[config.mk]
export PLATFORM = ihp-sg13g2
export DESIGN_NAME = multicycle_sequencer_flat
export DESIGN_NICKNAME = d
export VERILOG_FILES = /design/src/rtl/multicycle_sequencer_if.sv /design/src/rtl/multicycle_sequencer.sv /design/src/flat_wrapper.sv
export SDC_FILE = /design/constraint.sdc
export NUM_CORES = 1
export LEC_CHECK = 0
export BUFFER_PORTS_ARGS = -buffer_cell sg13g2_buf_4
export CAP_MARGIN = 20
export CORE_MARGIN = 20
export CORE_UTILIZATION = 55
export CTS_CLUSTER_SIZE = 4
export DETAILED_ROUTE_END_ITERATION = 8
export PLACE_DENSITY = 0.84
export SLEW_MARGIN = 20
export SYNTH_ARGS = -nofsm -noshare
export SYNTH_HDL_FRONTEND = slang
export SYNTH_SLANG_ARGS = --single-unit
[constraint.sdc]
create_clock -name clock -period 2.2 [get_ports clock]
set_input_delay 0.33 -clock clock [delete_from_list [all_inputs] [get_ports clock]]
set_output_delay 0.33 -clock clock [all_outputs]
set_load 0.02 [all_outputs]
[src/rtl/multicycle_sequencer_if.sv]
// Memory handshake bundle for the multicycle sequencer.
// Instruction fetch and data access request/ready pairs.
interface multicycle_sequencer_if;
   logic imem_req;
   logic imem_ready;
   logic dmem_req;
   logic dmem_we;
   logic dmem_ready;

   modport master (
      output imem_req,
      output dmem_req,
      output dmem_we,
      input  imem_ready,
      input  dmem_ready
   );

   modport slave (
      input  imem_req,
      input  dmem_req,
      input  dmem_we,
      output imem_ready,
      output dmem_ready
   );
endinterface

[src/rtl/multicycle_sequencer.sv]
// Multicycle control sequencer: fetch/decode/execute/memory/writeback
// with memory-ready timeout, sticky error and retirement counter.
module multicycle_sequencer #(
   parameter int unsigned TIMEOUT = 15
) (
   input  logic                         clock,
   input  logic                         reset,
   multicycle_sequencer_if.master       mem,
   input  logic                         readmem,
   input  logic                         writemem,
   input  logic                         writereg,
   input  logic [1:0]                   selbrjumpz,
   input  logic                         branch_taken,
   output logic                         ir_write,
   output logic                         regfile_write,
   output logic                         pc_write,
   output logic                         pc_sel,
   output logic [2:0]                   state,
   output logic                         error,
   output logic [15:0]                  instr_count
);

   typedef enum logic [2:0] {
      S_FETCH     = 3'd0,
      S_DECODE    = 3'd1,
      S_EXECUTE   = 3'd2,
      S_MEMORY    = 3'd3,
      S_WRITEBACK = 3'd4,
      S_RSV5      = 3'd5,
      S_RSV6      = 3'd6,
      S_ERROR     = 3'd7
   } state_e;

   localparam logic [3:0] TMO = 4'(TIMEOUT);

   state_e      state_q, state_d;
   logic [3:0]  wait_q, wait_d;
   logic        rd_q, rd_d;
   logic        wr_q, wr_d;
   logic        wb_q, wb_d;
   logic [1:0]  sel_q, sel_d;
   logic [15:0] count_q, count_d;

   logic imem_req_c;
   logic ir_write_c;
   logic dmem_req_c;
   logic dmem_we_c;
   logic rf_write_c;
   logic pc_write_c;
   logic pc_sel_c;

   always_ff @(posedge clock or posedge reset) begin
      if (reset) begin
         state_q <= S_FETCH;
         wait_q  <= 4'd0;
         rd_q    <= 1'b0;
         wr_q    <= 1'b0;
         wb_q    <= 1'b0;
         sel_q   <= 2'd0;
         count_q <= 16'd0;
      end else begin
         state_q <= state_d;
         wait_q  <= wait_d;
         rd_q    <= rd_d;
         wr_q    <= wr_d;
         wb_q    <= wb_d;
         sel_q   <= sel_d;
         count_q <= count_d;
      end
   end

   always_comb begin
      state_d    = state_q;
      wait_d     = wait_q;
      rd_d       = rd_q;
      wr_d       = wr_q;
      wb_d       = wb_q;
      sel_d      = sel_q;
      imem_req_c = 1'b0;
      ir_write_c = 1'b0;
      dmem_req_c = 1'b0;
      dmem_we_c  = 1'b0;
      rf_write_c = 1'b0;
      pc_write_c = 1'b0;
      pc_sel_c   = 1'b0;

      unique case (state_q)
         S_FETCH: begin
            imem_req_c = 1'b1;
            if (mem.imem_ready) begin
               ir_write_c = 1'b1;
               state_d    = S_DECODE;
            end else if (wait_q == TMO) begin
               state_d = S_ERROR;
            end else begin
               wait_d = wait_q + 4'd1;
            end
         end
         S_DECODE: begin
            rd_d    = readmem;
            wr_d    = writemem;
            wb_d    = writereg;
            sel_d   = selbrjumpz;
            state_d = S_EXECUTE;
         end
         S_EXECUTE: begin
            if (sel_q != 2'd0) begin
               pc_write_c = 1'b1;
               pc_sel_c   = branch_taken;
               state_d    = S_FETCH;
            end else if (rd_q || wr_q) begin
               state_d = S_MEMORY;
            end else if (wb_q) begin
               state_d = S_WRITEBACK;
            end else begin
               pc_write_c = 1'b1;
               state_d    = S_FETCH;
            end
         end
         S_MEMORY: begin
            dmem_req_c = 1'b1;
            // a load takes precedence when both were decoded
            dmem_we_c  = wr_q & ~rd_q;
            if (mem.dmem_ready) begin
               if (rd_q) begin
                  state_d = S_WRITEBACK;
               end else begin
                  pc_write_c = 1'b1;
                  state_d    = S_FETCH;
               end
            end else if (wait_q == TMO) begin
               state_d = S_ERROR;
            end else begin
               wait_d = wait_q + 4'd1;
            end
         end
         S_WRITEBACK: begin
            rf_write_c = wb_q;
            pc_write_c = 1'b1;
            state_d    = S_FETCH;
         end
         S_ERROR: begin
            state_d = S_ERROR;
         end
         default: begin
            state_d = S_ERROR;
         end
      endcase

      // every change of state starts a fresh wait window
      if (state_d != state_q) begin
         wait_d = 4'd0;
      end
   end

   assign mem.imem_req  = imem_req_c & ~reset;
   assign mem.dmem_req  = dmem_req_c & ~reset;
   assign mem.dmem_we   = dmem_we_c  & ~reset;
   assign ir_write      = ir_write_c & ~reset;
   assign regfile_write = rf_write_c & ~reset;
   assign pc_write      = pc_write_c & ~reset;
   assign pc_sel        = pc_sel_c   & ~reset;

   assign count_d     = pc_write ? count_q + 16'd1 : count_q;
   assign instr_count = count_q;
   assign state       = state_q;
   assign error       = (state_q == S_ERROR);

endmodule

[src/flat_wrapper.sv]
// flat-port wrapper written by rule: the top's interface ports become plain ports
module multicycle_sequencer_flat 
#(
   parameter int unsigned TIMEOUT = 15
)
  (clock, reset, readmem, writemem, writereg, selbrjumpz, branch_taken, ir_write, regfile_write, pc_write, pc_sel, state, error, instr_count, mem_imem_req, mem_dmem_req, mem_dmem_we, mem_imem_ready, mem_dmem_ready);
  multicycle_sequencer_if mem_i ();
  input  logic clock;
  input  logic reset;
  input  logic readmem;
  input  logic writemem;
  input  logic writereg;
  input  logic [1:0] selbrjumpz;
  input  logic branch_taken;
  output logic ir_write;
  output logic regfile_write;
  output logic pc_write;
  output logic pc_sel;
  output logic [2:0] state;
  output logic error;
  output logic [15:0] instr_count;
  output wire logic [$bits(mem_i.imem_req)-1:0] mem_imem_req;
  output wire logic [$bits(mem_i.dmem_req)-1:0] mem_dmem_req;
  output wire logic [$bits(mem_i.dmem_we)-1:0] mem_dmem_we;
  input wire logic [$bits(mem_i.imem_ready)-1:0] mem_imem_ready;
  input wire logic [$bits(mem_i.dmem_ready)-1:0] mem_dmem_ready;
  assign mem_imem_req = mem_i.imem_req;
  assign mem_dmem_req = mem_i.dmem_req;
  assign mem_dmem_we = mem_i.dmem_we;
  assign mem_i.imem_ready = mem_imem_ready;
  assign mem_i.dmem_ready = mem_dmem_ready;
  multicycle_sequencer #(.TIMEOUT(TIMEOUT)) u_core (.clock(clock), .reset(reset), .mem(mem_i), .readmem(readmem), .writemem(writemem), .writereg(writereg), .selbrjumpz(selbrjumpz), .branch_taken(branch_taken), .ir_write(ir_write), .regfile_write(regfile_write), .pc_write(pc_write), .pc_sel(pc_sel), .state(state), .error(error), .instr_count(instr_count));
endmodule
==> impl_metrics.yaml, run 1 <==
clock_network:
  numClockSinks: 28
  htreeDepth: 2
  clk_latency_ns: 0.21
  ctsResizeCount: 0
  cts_buffers: 5
  cts_tree: "built"
  path_clk_slew_ns: 0.08
  cts_hold_buffers: 0
  cts_setup_buffers: 0
  cts_buffer_depth: 2
  cts_root_buf: "buf_2"
worst_hold_path:
  worstHoldStart: "u_core.instr_count[15]"
  hp-class: "register to register"
  hold_depth: 1
  whs_endpoint: "u_core.instr_count[15]"
global_route:
  grt_usage_pct: 5.72
  grt_antenna_before_repair: 0
  grt_pass1_wl_um: 7130
  grt_pass1_vias: 1112
  overflow: 0
  grt_start_max_net_pins: 9
routing:
  dr.pass1.iters: 4
  routed_wl_um: 4440
  wl_per_cell_um: 24.4
  wl_metal2_um: 2490
  post-route-drc-count: 0
  ant_nets: 0
  drt_iter0_drc: 50
  via_per_inst: 6.27
  metal3WireLength_um: 1870
  vias: 1142
  wl_metal4_um: 79
logic_synthesis:
  ys_ff_latch: 28
  syn_area_per_cell_sq_um: 18.4
  ys_seq_area_share_pct: 54.5
  synth.distinct_cells: 25
  synth_nets: 147
  syn_inst: 137
  syn-cell-area_sq_um: 2520
  yosys_warnings: 1
sta:
  fin_tns_setup_ns: 0
  final_hold_viol_count: 0
  layout_setup_ws_ns: 0.516
  skew_ns: 0.00710
  setup_viol: 0
  maxSlewViolCount: 0
  grt_setup_unrepaired: "no"
  drv_fanout: 0
  slew-limit-headroom_pct: 91.4
  finalCritPeriodShare_pct: 76.5
  tightest_slew_ns: 0.216
  fmax_ghz: 0.594
  layout_min_cycle_time_ns: 1.68
worst_setup_path:
  cp.required_ns: 1.87
  endpoint_kind: "output pin"
  r2r_slack_ns: 0.80
  r2r-start: "u_core.state[0]"
  reg2reg_to: "u_core.instr_count[4]"
  r2r_cells: 8
  cp-start-kind: "register"
  cp_max_fo: 8
  crit_type: "register to output pin"
  arrival_ns: 1.35
pwr:
  peakVddDrop_uv: 1820
  power_density_nw_per_um2: 271
  p_leak_nw: 99.9
run:
  max-cap-violations: 0
finish:
  syn_to_final_growth_pct: 23.6
  multi_input_area_sq_um: 1070
  register_area_sq_um: 1370
  drive_above_1_share_pct: 23.6
  antenna_cells: 0
  fillers: 179
  final_nets: 194
  fin_cells: 182
die:
  start_util_pct: 58.3
  row_count: 17
  dieArea_sq_um: 11600
  core-area_sq_um: 4320
  pin_count: 37
  die_w_um: 108
  taps: 0
  die_h_um: 108
run_status:
  outcome: "finished, final reports clean"
place:
  hpwl_um: 3620
  place_congestion: 0.504
  io_buffers: 36
  pre_cts_slack_ns: 0.606
  dp_cells: 177
[cells in the final DEF (no fill, tap or decap)]
cell type	instances
and4_1	4
and3_2	1
and3_1	1
xnor2_1	14
buf_1	10
dfrbpq_1	28
a21oi_1	2
mux2_1	6
nand3_1	8
nor2b_1	3
xor2_1	5
nand2_2	1
and2_1	7
nor2_1	10
buf_2	5
nand2b_1	1
nand4_1	9
a22oi_1	2
nand2_1	8
inv_1	5
or3_1	1
nor3_1	4
nor4_1	2
buf_4	36
or2_1	1
o21ai_1	8
[layer usage]
layer   GRT usage, %  part of all wire (%)  vias up
Metal2          15.1                    56      537
Metal3          8.61                    42       18
Metal5             0                     0        -
Metal4             0                   1.8        0
Metal1             -                     -      587
[final cells by class]
cell class | count | area share (%)
clock buffers | 5 | 1.46
inverters | 5 | 0.875
multi-input cells | 98 | 34.5
flip-flops and latches | 28 | 44.1
repair buffers | 46 | 19.1
[how the worst max path moves through the flow]
| stage | startpoint | end | slack [ns] |
|---|---|---|---|
| after CTS | u_core.state[0] | pc_write | 0.51 |
| after global routing | u_core.state[0] | pc_write | 0.38 |
| after detailed placement | reset | pc_write | 0.61 |
| final | u_core.state[0] | pc_write | 0.52 |
| after global placement | reset | pc_write | 0.66 |
| after floorplan | reset | u_core.instr_count[10] | 0.56 |
[worst max-delay path: stages, from the launching register on]
cell and delay (ns):
dfrbpq_1 0.26, buf_1 0.18, nor3_1 0.08, o21ai_1 0.05, nand4_1 0.20, nand2_2 0.07
buf_1 0.16, buf_4 0.15
[stage by stage]
stage | hold WS [ns] | cell area, sq um | power [W] | utilization (%)
finish | 0.292 | 3110 | 0.000844 | 72.1
global route | 0.279 | 3110 | 0.000869 | 72.1
CTS | 0.294 | 3110 | 0.000852 | 72.1
detailed placement | 0.275 | 3070 | 0.000716 | 71.0
global placement | 0.277 | 3070 | 0.000715 | 71.0
floorplan | 0.292 | 2520 | 0.000701 | -
[flip-flops by register name, indices dropped and copies added, names as in the netlist]
signal / cells
u_core.sel_q: 2
u_core.state: 3
u_core.wr_q: 1
u_core.instr_count: 16
u_core.wait_q: 4
u_core.wb_q: 1
u_core.rd_q: 1
[cell families (layout without fill, tap and decap cells)]
family	count (synthesis)	after routing	synth area share, %
buf+inv	11	56	2.95
flops	28	28	54.5
compound gates	12	12	4.46
simple gates	61	61	22.8
xor+xnor	19	19	11.0
mux	6	6	4.32
[synth_stat cells (all sizes together)]
library cell	count	area share, %
and3	2	1.0
and2	7	2.5
dfrbpq	28	54
nand2	9	2.7
nor2	10	2.9
or3	1	0.50
and4	4	2.3
a22oi	2	0.86
inv	5	1.1
mux2	6	4.3
xnor2	14	8.1
nor2b	3	1.1
nor3	4	1.4
or2	1	0.36
nand4	9	3.9
nor4	2	0.86
o21ai	8	2.9
nand2b	1	0.36
xor2	5	2.9
nand3	8	2.9
a21oi	2	0.72
buf	6	1.9
[power breakdown]
| part | switching, W | internal, W |
|---|---|---|
| Sequential | 0.00000292 | 0.000674 |
| Clock | 0.0000970 | 0.0000459 |
| Combinational | 0.0000120 | 0.0000129 |
Power figures use the tool's default switching activity.
==> run 2: changes to the inputs <==
--- a/config.mk
+++ b/config.mk
@@ -8,10 +8,10 @@
 export BUFFER_PORTS_ARGS = -buffer_cell sg13g2_buf_4
 export CAP_MARGIN = 20
 export CORE_MARGIN = 20
-export CORE_UTILIZATION = 55
+export CORE_UTILIZATION = 48
 export CTS_CLUSTER_SIZE = 4
 export DETAILED_ROUTE_END_ITERATION = 8
-export PLACE_DENSITY = 0.84
+export PLACE_DENSITY = 0.78
 export SLEW_MARGIN = 20
 export SYNTH_ARGS = -nofsm -noshare
 export SYNTH_HDL_FRONTEND = slang
==> constraint.sdc (replaced) <==
create_clock -name clock -period 1.5 [get_ports clock]
set_input_delay 0.225 -clock clock [delete_from_list [all_inputs] [get_ports clock]]
set_output_delay 0.225 -clock clock [all_outputs]
set_load 0.02 [all_outputs]
==> run 2 against run 1 <==
Effect of this change: via count decreased by 4.3%; design area rose by 1.5%; sequential share of layout area down 0.63 points; core utilization is 7.6 points lower; sequential power increased by 48%.
==> impl_metrics.yaml, run 2 (synthesis results as in run 1) <==
run_status:
  outcome: "finished, final reports clean"
die:
  start_util_pct: 51.4
  core-area_sq_um: 4900
  die_w_um: 112
  row_count: 18
  dieArea_sq_um: 12600
  taps: 0
  pin_count: 37
  die_h_um: 112
pwr:
  power_density_nw_per_um2: 413
  p_leak_nw: 134
  p_seq_share_pct: 76.7
  p_sw_w: 0.000166
  p_int_w: 0.00114
  pwr-share-comb_pct: 2.8
  swShare_pct: 12.7
  peakVddDrop_uv: 7320
  clkPwrFrac_pct: 20.5
  total_power_w: 0.00130
sta:
  tightest_slew_ns: 0.225
  skew_ns: 0.00350
  grt_setup_unrepaired: "no"
  setup_viol: 0
  finalCritPeriodShare_pct: 92.2
  fmax_ghz: 0.723
  layout_setup_ws_ns: 0.118
  drv_fanout: 0
  fin_tns_setup_ns: 0
  slew-limit-headroom_pct: 91.0
  final_hold_viol_count: 0
  maxSlewViolCount: 0
  layout_min_cycle_time_ns: 1.38
clock_network:
  cts_tree: "built"
  cts_buffers: 5
  numClockSinks: 28
  clk_latency_ns: 0.20
  path_clk_slew_ns: 0.05
  cts_buffer_depth: 2
  cts_root_buf: "buf_4"
  htreeDepth: 2
  cts_hold_buffers: 0
finish:
  final_nets: 196
  syn_to_final_growth_pct: 25.4
  finalInstanceArea_sq_um: 3160
  most-common-layout-cells: "buf_4 (41), dfrbpq_1 (28), xnor2_1 (14), buf_1 (11), nor2_1 (10)"
  drive_above_1_share_pct: 24.5
  final_core_util_pct: 64.4
  largest_register_ffs: 16
  final_common_cell: "buf_4"
  antenna_cells: 0
worst_setup_path:
  cp_max_fo: 8
  cp-start-kind: "register"
  critPathSlowestCell: "dfrbpq_1"
  path_cells: "or2_1 > o21ai_1 > nand4_1 > nand2_2 > buf_2 > buf_4"
  cp_top_family: "simple AND/OR/NAND/NOR gates"
  endpoint_kind: "output pin"
  slowest_delay_ns: 0.23
  arrival_ns: 1.16
  cp.required_ns: 1.27
  crit_type: "register to output pin"
  path_buf_inv: 2
global_route:
  grt_usage_pct: 5.29
  overflow: 0
  grt_antenna_before_repair: 0
  grt_pass1_vias: 1141
  grt_pass1_wl_um: 7250
  grt_start_max_net_pins: 9
place:
  io_buffers: 36
  dpl_cell_area_sq_um: 3080
  hpwl_um: 3650
  place_congestion: 0.535
  pre_cts_slack_ns: 0.142
run:
  max-cap-violations: 0
routing:
  dr.pass1.iters: 4
  routed_wl_um: 4480
  wl_metal2_um: 2310
  ant_nets: 0
  drt_iter0_drc: 61
  metal3WireLength_um: 2130
  vias: 1093
  post-route-drc-count: 0
  via_per_inst: 5.94
  wl_metal4_um: 39
  wl_per_cell_um: 24.4
worst_hold_path:
  hp-class: "primary input to register"
## run 2: per-stage QoR
step / std cells / hold WS, ns
after CTS: 184 / 0.209
after global placement: 178 / 0.279
after detailed placement: 178 / 0.285
final: 184 / 0.218
after global routing: 184 / 0.200
after floorplan: 137 / 0.292
## run 2: power groups by stage
stage	clock, W	combinational [W]	sequential (W)
2_1_floorplan	0	0.0000164	0.00101
4_1_cts	0.000278	0.0000373	0.00100
5_1_grt	0.000295	0.0000403	0.000999
6_report	0.000267	0.0000371	0.00100
3_5_place_dp	0	0.0000372	0.00101
3_3_place_gp	0	0.0000361	0.00101
## run 2: final timing paths
path | startpoint | to | slack (ns) | cells after the start
max in group asynchronous | reset | u_core.instr_count[10] | 0.79 | 4
min reg2reg | u_core.instr_count[15] | u_core.instr_count[15] | 0.29 | 1
min | writereg | u_core.wb_q | 0.22 | 2
max | u_core.rd_q | pc_write | 0.12 | 6
max reg2reg | u_core.instr_count[2] | u_core.instr_count[15] | 0.13 | 6
min in group asynchronous | reset | u_core.instr_count[3] | 0.42 | 3
## run 2: routing by layer
layer | track usage (%) | vias up | share of wire [%]
Metal3 | 8.37 | 10 | 48
Metal5 | 0 | - | 0
Metal4 | 0 | 0 | 0.87
Metal1 | - | 595 | -
Metal2 | 13.4 | 488 | 51
## run 2: area by class of cell
class	instances	area, sq um
Clock buffer	5	72.6
Multi-Input combinational cell	98	1070
Fill cell	233	1740
Sequential cell	28	1370
Timing Repair Buffer	48	611
Inverter	5	29.0
## run 2: what timing repair did
item / CTS / global route
pin swaps: 1 / 0
setup endpoints to repair: 1 / 1
setup buffers: 1 / 0
gates resized for setup: 0 / 1
## run 2: worst reg2reg max path, stage delays in order (launching register included)
cell and delay (ns):
dfrbpq_1 0.25, and4_1 0.19, and3_2 0.17, and4_1 0.19, and4_1 0.20, nand4_1 0.14
xnor2_1 0.11
==> run 3: changes to the inputs <==
--- a/config.mk
+++ b/config.mk
@@ -5,12 +5,12 @@
 export SDC_FILE = /design/constraint.sdc
 export NUM_CORES = 1
 export LEC_CHECK = 0
-export BUFFER_PORTS_ARGS = -buffer_cell sg13g2_buf_4
 export CAP_MARGIN = 20
 export CORE_MARGIN = 20
-export CORE_UTILIZATION = 48
+export CORE_UTILIZATION = 55
 export CTS_CLUSTER_SIZE = 4
 export DETAILED_ROUTE_END_ITERATION = 8
+export DONT_BUFFER_PORTS = 1
 export PLACE_DENSITY = 0.78
 export SLEW_MARGIN = 20
 export SYNTH_ARGS = -nofsm -noshare
==> constraint.sdc (replaced) <==
create_clock -name clock -period 1.5 [get_ports clock]
set_input_delay 0.225 -clock clock [delete_from_list [all_inputs] [get_ports clock]]
set_output_delay 0.225 -clock clock [all_outputs]
set_load 0.005 [all_outputs]
==> run 3 against run 2 <==
Effect of this change: critical endpoint is now u_core.instr_count[14]; die area decreased by 8.3%; register-to-register slack barely moved; clock power decreased by 23%; worst setup slack better by 0.0090 ns; global-route usage about the same; first-iteration DRC count down 26%; design area shrank 17%; routed wire length down 7.7%; combinational power decreased by 41%.
==> impl_metrics.yaml, run 3 (synthesis results as in run 1) <==
routing:
  drt_iter0_drc: 45
  vias: 983
  dr.pass1.iters: 4
  post-route-drc-count: 0
  routed_wl_um: 4140
  ant_nets: 0
  wl_per_cell_um: 27.6
  via_per_inst: 6.55
sta:
  fmax_ghz: 0.728
  tightest_slew_ns: 0.266
  skew_ns: 0.00541
  maxSlewViolCount: 0
  finalCritPeriodShare_pct: 91.6
  grt_setup_unrepaired: "no"
  drv_fanout: 0
  slew-limit-headroom_pct: 89.4
  layout_min_cycle_time_ns: 1.37
  final_hold_viol_count: 0
  fin_tns_setup_ns: 0
  setup_viol: 0
die:
  pin_count: 37
  taps: 0
  die_h_um: 108
  core-area_sq_um: 4320
  die_w_um: 108
  row_count: 17
  dieArea_sq_um: 11600
  start_util_pct: 58.3
worst_setup_path:
  endpoint_kind: "register"
  path_cells: "and4_1 > and3_2 > and4_1 > and4_1 > and3_1 > xor2_1"
  cp-start-kind: "register"
  cp_top_family: "simple AND/OR/NAND/NOR gates"
  critPathSlowestCell: "dfrbpq_1"
  arrival_ns: 1.46
  cp.required_ns: 1.58
  cp_max_fo: 4
  crit_type: "register to register"
  cpMostUsedCell: "and4_1"
  path_buf_inv: 0
  slowest_delay_ns: 0.24
pwr:
  power_density_nw_per_um2: 465
  peakVddDrop_uv: 2880
  p_leak_nw: 120
global_route:
  grt_pass1_vias: 977
  grt_pass1_wl_um: 6460
  grt_start_max_net_pins: 9
  overflow: 0
  grt_antenna_before_repair: 0
  grt_usage_pct: 5.28
finish:
  final_nets: 162
  most-common-layout-cells: "dfrbpq_1 (27), xnor2_1 (14), buf_1 (13), nor2_1 (10), nand4_1 (9)"
  largest_register_ffs: 16
  drive_above_1_share_pct: 6.67
  antenna_cells: 0
  final_core_util_pct: 60.8
  final_common_cell: "dfrbpq_1"
  syn_to_final_growth_pct: 4.25
clock_network:
  cts_buffer_depth: 2
  htreeDepth: 2
  path_clk_slew_ns: 0.07
  numClockSinks: 28
  cts_tree: "built"
  cts_root_buf: "buf_2"
  clk_latency_ns: 0.21
  cts_buffers: 5
place:
  hpwl_um: 3350
  place_congestion: 0.576
  io_buffers: 0
run_status:
  outcome: "finished, final reports clean"
worst_hold_path:
  hp-class: "primary input to register"
run:
  max-cap-violations: 0
## run 3: power by group
| part | total [W] | internal, W | switching [W] |
|---|---|---|---|
| Sequential | 0.000994 | 0.000990 | 0.00000419 |
| Combinational | 0.0000220 | 0.00000813 | 0.0000139 |
| Clock | 0.000205 | 0.0000670 | 0.000138 |
| Total | 0.00122 | 0.00106 | 0.000156 |
## run 3: worst reg2reg max path: cells and delay by family (launching register included)
family	cells	stage delay, ns
XOR/XNOR	1	0.11
AND/OR/NAND/NOR	5	0.90
flip-flops	1	0.24
## run 3: final timing paths
path                                         from                      to  slack, ns  depth (start not counted)
max reg2reg                 u_core.instr_count[4]  u_core.instr_count[14]       0.13                          6
max                         u_core.instr_count[4]  u_core.instr_count[14]       0.13                          6
min                                      writereg             u_core.wb_q       0.14                          1
min in group asynchronous                   reset        u_core.wait_q[1]       0.30                          1
min reg2reg                u_core.instr_count[15]  u_core.instr_count[15]       0.31                          1
max in group asynchronous                   reset   u_core.instr_count[4]       0.73                          3
## run 3: stage by stage
step	total power, W	worst slack (ns)	hold WS [ns]	instance area (sq um)	instances
floorplan	0.00103	0.00413	0.268	2520	137
global placement	0.00103	0.167	0.302	2570	144
detailed placement	0.00104	0.142	0.302	2570	144
CTS	0.00123	0.0382	0.122	2610	149
global route	0.00126	0.00222	0.101	2630	150
finish	0.00122	0.127	0.136	2630	150
## run 3: per-layer routing
| layer | vias to the layer above | global-route usage [%] | share of wire (%) | wire length [um] |
|---|---|---|---|---|
| Metal5 | - | 0 | 0 | 0 |
| Metal4 | 0 | 0 | 1.3 | 55 |
| Metal3 | 21 | 8.29 | 46 | 1900 |
| Metal2 | 437 | 13.5 | 53 | 2180 |
| Metal1 | 525 | - | - | - |
## run 3: cell type report
class / instances / area, sq um
clock buffers: 5 / 45.4
flip-flops and latches: 28 / 1370
repair buffers: 14 / 103
inverters: 5 / 27.2
fillers: 209 / 1690
multi-input cells: 98 / 1080
## run 3: timing repair
| item | in CTS | in global routing |
|---|---|---|
| endpoints found under the setup margin | 1 | 1 |
| hold buffers | 0 | 0 |
| endpoints found under the hold margin | 0 | 0 |
| setup buffers | 0 | 1 |
| pin swaps | 0 | 1 |
| gates resized for setup | 1 | 2 |
